`config.mk`:
```
export PLATFORM = asap7
export DESIGN_NAME = ddaeval_readout_arbiter
export DESIGN_NICKNAME = d
export VERILOG_FILES = /design/src/rtl/ddaeval_readout_arbiter.sv
export SDC_FILE = /design/constraint.sdc
export NUM_CORES = 1
export LEC_CHECK = 0
export ABC_AREA = 1
export BUFFER_PORTS_ARGS = -buffer_cell BUFx2_ASAP7_75t_R
export CORE_UTILIZATION = 48
export CORNER = TC
export CTS_BUF_LIST = BUFx8_ASAP7_75t_R
export DETAILED_ROUTE_END_ITERATION = 12
export PLACE_DENSITY = 0.89
export SYNTH_ARGS = -nofsm -noshare
export SYNTH_HDL_FRONTEND = slang
export SYNTH_HIERARCHICAL = 1
export SYNTH_MINIMUM_KEEP_SIZE = 0
export SYNTH_SLANG_ARGS = --single-unit
```
`constraint.sdc`:
```
# times in ps, capacitances in fF
create_clock -name clk_i -period 813 [get_ports clk_i]
set_input_delay 162.6 -clock clk_i [delete_from_list [all_inputs] [get_ports clk_i]]
set_output_delay 162.6 -clock clk_i [all_outputs]
set_load 0.5 [all_outputs]
```
`src/rtl/ddaeval_readout_arbiter.sv`:
```
// Round-robin owner arbitration for the shared history/lock/readout/free chain.
// One requester owns the whole chain from its history grant until free_ack_i or watchdog expiry.

module ddaeval_readout_lane (
    input  logic       sel,
    input  logic [3:0] acks,
    output logic [3:0] routed
);
    assign routed = sel ? acks : 4'b0000;
endmodule

module ddaeval_readout_arbiter #(
    parameter int NREQ    = 2,
    parameter int TIMEOUT = 65535
) (
    input  logic                  clk_i,
    input  logic                  rst_n_i,
    // requester side
    input  logic [NREQ-1:0]       history_req_i,
    input  logic [NREQ-1:0][8:0]  nprev_i,
    output logic [NREQ-1:0]       history_ack_o,
    output logic [9:0]            block_o,
    input  logic [NREQ-1:0][8:0]  lock_address_i,
    input  logic [NREQ-1:0]       lock_strobe_i,
    input  logic [NREQ-1:0]       lock_i,
    output logic [NREQ-1:0]       lock_ack_o,
    input  logic [NREQ-1:0][8:0]  free_address_i,
    input  logic [NREQ-1:0]       free_strobe_i,
    output logic [NREQ-1:0]       free_ack_o,
    input  logic [NREQ-1:0][10:0] read_address_i,
    input  logic [NREQ-1:0]       read_strobe_i,
    input  logic [NREQ-1:0][31:0] event_id_i,
    output logic [NREQ-1:0]       read_done_o,
    // downstream side
    output logic                  history_req_o,
    input  logic                  history_ack_i,
    output logic [8:0]            nprev_o,
    input  logic [9:0]            block_i,
    output logic [8:0]            lock_address_o,
    output logic                  lock_strobe_o,
    output logic                  lock_o,
    input  logic                  lock_ack_i,
    output logic [8:0]            free_address_o,
    output logic                  free_strobe_o,
    input  logic                  free_ack_i,
    output logic [10:0]           read_address_o,
    output logic                  read_strobe_o,
    output logic [31:0]           event_id_o,
    input  logic                  read_done_i,
    // status
    output logic [2:0]            owner_o,
    output logic                  busy_o,
    output logic                  timeout_o,
    output logic [15:0]           timeout_count_o
);
    localparam int IW = (NREQ > 1) ? $clog2(NREQ) : 1;

    typedef enum logic {IDLE, GRANT} state_t;

    state_t          state, state_nxt;
    logic [IW-1:0]   owner, last, pick, idx;
    logic            pick_vld;
    logic            held;
    logic [15:0]     wd;
    logic            grant, expire, release_chain;
    logic [NREQ-1:0][3:0] lane_ack;

    assign grant         = (state == GRANT);
    // free_ack_i wins over expiry in the same cycle: normal completion, no timeout
    assign expire        = grant && !free_ack_i && (wd == 16'(TIMEOUT - 1));
    assign release_chain = grant && (free_ack_i || (wd == 16'(TIMEOUT - 1)));

    // search starts just after the last owner, so a repeat requester goes to the back
    always_comb begin
        pick     = '0;
        pick_vld = 1'b0;
        idx      = '0;
        for (int i = 1; i <= NREQ; i++) begin
            idx = IW'((int'(last) + i) % NREQ);
            if (!pick_vld && history_req_i[idx]) begin
                pick_vld = 1'b1;
                pick     = idx;
            end
        end
    end

    always_comb begin
        state_nxt = state;
        case (state)
            IDLE:    if (pick_vld) state_nxt = GRANT;
            GRANT:   if (release_chain) state_nxt = IDLE;
            default: state_nxt = IDLE;
        endcase
    end

    always_ff @(posedge clk_i or negedge rst_n_i) begin
        if (!rst_n_i) state <= IDLE;
        else          state <= state_nxt;
    end

    always_ff @(posedge clk_i or negedge rst_n_i) begin
        if (!rst_n_i) begin
            owner           <= '0;
            last            <= IW'(NREQ - 1);
            held            <= 1'b0;
            wd              <= '0;
            timeout_o       <= 1'b0;
            timeout_count_o <= '0;
        end else begin
            timeout_o <= expire;
            if (!grant && pick_vld) begin
                owner <= pick;
                held  <= 1'b1;
                wd    <= '0;
            end else if (grant) begin
                wd <= wd + 16'd1;
            end
            if (release_chain) last <= owner;
            if (expire && timeout_count_o != 16'hFFFF)
                timeout_count_o <= timeout_count_o + 16'd1;
        end
    end

    // strobes are gated by ownership; address/data keep showing the last owner
    // once anyone has been granted, and read 0 until then
    assign history_req_o  = grant & history_req_i[owner];
    assign lock_strobe_o  = grant & lock_strobe_i[owner];
    assign free_strobe_o  = grant & free_strobe_i[owner];
    assign read_strobe_o  = grant & read_strobe_i[owner];
    assign nprev_o        = held ? nprev_i[owner]        : 9'd0;
    assign lock_address_o = held ? lock_address_i[owner] : 9'd0;
    assign lock_o         = held & lock_i[owner];
    assign free_address_o = held ? free_address_i[owner] : 9'd0;
    assign read_address_o = held ? read_address_i[owner] : 11'd0;
    assign event_id_o     = held ? event_id_i[owner]     : 32'd0;
    assign block_o        = block_i;

    assign busy_o  = grant;
    assign owner_o = grant ? 3'(owner) : 3'd0;

    for (genvar k = 0; k < NREQ; k++) begin : g_lane
        ddaeval_readout_lane u_lane (
            .sel    (grant && (owner == IW'(k))),
            .acks   ({read_done_i, free_ack_i, lock_ack_i, history_ack_i}),
            .routed (lane_ack[k])
        );
        assign history_ack_o[k] = lane_ack[k][0];
        assign lock_ack_o[k]    = lane_ack[k][1];
        assign free_ack_o[k]    = lane_ack[k][2];
        assign read_done_o[k]   = lane_ack[k][3];
    end

endmodule

```
==> results.sh <==
export IMPL_via_per_inst=6.56
export IMPL_grt_max_degree=74
export IMPL_yosys_area_top_type_share_pct=29.5
export IMPL_finalMaxSlewViolations=0
export IMPL_grt_pass1_wl_mm=2.34
export IMPL_path_clk_slew_ps=15
export IMPL_cts_tree="done"
export IMPL_crit_end="history_req_o"
export IMPL_io_buffers=257
export IMPL_hold_buffers=0
export IMPL_layout_commonest_cell="BUFx2"
export IMPL_diodes=0
export IMPL_clockPowerShare_pct=19.4
export IMPL_coreArea_um2=102
export IMPL_status="finished clean"
export IMPL_reg2reg_from="timeout_count_o[0]"
export IMPL_synth_ff_type="DFFASRHQNx1"
export IMPL_cts_made_buffers=5
export IMPL_synth_area_leaders="OA21x2, DFFASRHQNx1, NOR2x1"
export IMPL_grt_pass1_vias=4727
export IMPL_worstSetupPathType="flip-flop to output port"
export IMPL_ys_ff_latch=37
export IMPL_cp_arrival_ps=371
export IMPL_finalClockSkew_ps=2.45
export IMPL_wl_per_cell_um=2.06
export IMPL_timing_rr_end="timeout_count_o[0]"
export IMPL_htree_num_levels=2
export IMPL_seq_area_frac_synth_pct=27.6
export IMPL_dpl_worst_slack_ps=335
export IMPL_p_leak_nw=62.0
export IMPL_hold_class="flip-flop to flip-flop"
export IMPL_final_cell_mix="BUFx2, OA21x2, DFFASRHQNx1, TIEHIx1, NOR2x1"
export IMPL_comb_power_share_pct=60.1
export IMPL_initial_core_util_pct=49.7
export IMPL_drt_iter0_drc=149
export IMPL_switching_share_pct=33.8
export IMPL_min_period_ps=534
export IMPL_setup_ws_ps=279
export IMPL_hold_viol=0
export IMPL_grt_overflow=0
export IMPL_vias=4956
export IMPL_cts_root_buffer="BUFx8"
export IMPL_path_max_fanout=73
export IMPL_crit_path_start="owner"
export IMPL_peakVddDrop_mv=1.67
export IMPL_cts_sinks=37
export IMPL_synth_distinct_cells=32
export IMPL_end_kind="output port"
export IMPL_die_h_um=12.3
export IMPL_synthArstFlopShare_pct=100
export IMPL_final_setup_tns_ps=0
export IMPL_synthesis_area_um2=50.9
export IMPL_die_w_um=12.3
export IMPL_ant_nets=0
export IMPL_firstDrtPassIters=4
export IMPL_r2r_cells=6
export IMPL_num_rows=37
export IMPL_critPathRequiredTime_ps=650
export IMPL_start_kind="flip-flop"
export IMPL_r2r_slack_ps=488
export IMPL_p_sw_w=0.0000680
export IMPL_hpwl_mm=1.30
export IMPL_drv_cap=0
export IMPL_clk_latency_ps=48
export IMPL_final_layout_size_suffix_gt1_share_pct=68.0
export IMPL_synth_area_leader_cell="OA21x2"
export IMPL_slew_headroom_pct=18.1
export IMPL_netlist_instances=418
export IMPL_dieArea_um2=151
export IMPL_clock_fmax_mhz=1870
export IMPL_holdCritStartpoint="held"
export IMPL_post_cts_resized=0
export IMPL_wl_mm=1.56
export IMPL_p_seq_share_pct=20.5
export IMPL_cts_setup_buffers=0
export IMPL_rsz0062_at_grt="no"
export IMPL_setup_viol_count_final=0
export IMPL_grt_usage_pct=11.9
export IMPL_p_per_area_nw_per_um2=2830
export IMPL_layout_nets=847
export IMPL_final_core_util_pct=69.5
export IMPL_num_io_pins=280
export IMPL_finalWeightedCongestion=0.578
export IMPL_fin_crit_sh_pct=65.7
export IMPL_p_total_w=0.000201
export IMPL_area_delta_synth_final_pct=39.9
export IMPL_clock_path_buffers=2
export IMPL_yosys_warnings=34
export IMPL_syn_area_per_cell_um2=0.122
export IMPL_p_int_w=0.000133
export IMPL_drcViolationCount=0
export IMPL_worst_pin_slew_ps=262
export IMPL_holdWs_ps=59.1
registers in the layout, summed over array words and instances (netlist names):
name             cells
timeout_count_o     16
busy_o               1
last                 1
held                 1
owner                1
timeout_o            1
wd                  16
Yosys cell counts, types with 9 or more instances:
master       count
BUFx2           34
OA21x2         147
DFFASRHQNx1     37
NAND2x1         29
INVx1           27
AND3x1           9
AO21x1           9
NOR2x1          32
OAI21x1         19
INVx2            9
XOR2x2          13
AND2x2          15
power by group through the flow:
stage                     clock network (W)  logic (W)  registers (W)
after floorplan                           0  0.0000756      0.0000411
after global placement                    0   0.000119      0.0000419
after detailed placement                  0   0.000121      0.0000420
after CTS                         0.0000396   0.000121      0.0000413
after global routing              0.0000411   0.000126      0.0000415
final                             0.0000391   0.000121      0.0000412
cells by family (layout without fill, tap and decap cells):
group                     after synthesis  count (layout)  synth area share [%]
DFF                                    37              37                  27.6
xor gates and xnor gates               14              14                  4.41
and+or+nand+nor                       100             100                  19.0
other                                   2              39                 0.172
AOI/OAI and AO/OA                     189             189                  38.8
buffers and inverters                  76             303                  10.0
area by class of cell:
type	instances	area, um^2
clock buffer	5	0.875
clock inverter	3	0.131
fill	530	31.3
inverter	37	1.81
multi-input combinational	303	31.7
sequential	37	14.0
tap	74	2.16
tie	39	1.71
timing repair buffer	258	18.8
critical path, stage by stage, from the launching register on:
cell and delay [ps]:
DFFASRHQNx1 64, INVx2 107, NOR2x1 82, AO22x1 48, BUFx2 21
routing by layer:
| metal | up-vias | track usage, % | wire [um] |
|---|---|---|---|
| M1 | 1878 | - | - |
| M2 | 2476 | 23.2 | 446 |
| M3 | 422 | 24.3 | 713 |
| M4 | 170 | 4.84 | 241 |
| M5 | 8 | 5.63 | 154 |
| M6 | 2 | 0.336 | 3 |
| M7 | - | 0 | 0 |
metrics by stage:
step | area [um^2] | std cells
2_1_floorplan | 52.5 | 455
5_1_grt | 71.2 | 756
4_1_cts | 71.2 | 756
3_5_place_dp | 70.2 | 748
3_3_place_gp | 70.2 | 748
6_report | 71.2 | 756
worst min path at each step:
stage,slack (ps),cells past startpoint,to
after global placement,59,1,held
after CTS,59,1,held
after floorplan,54,1,held
final,59,1,held
after detailed placement,59,1,held
after global routing,61,1,held
No activity file was read; power rests on OpenSTA's default activity.
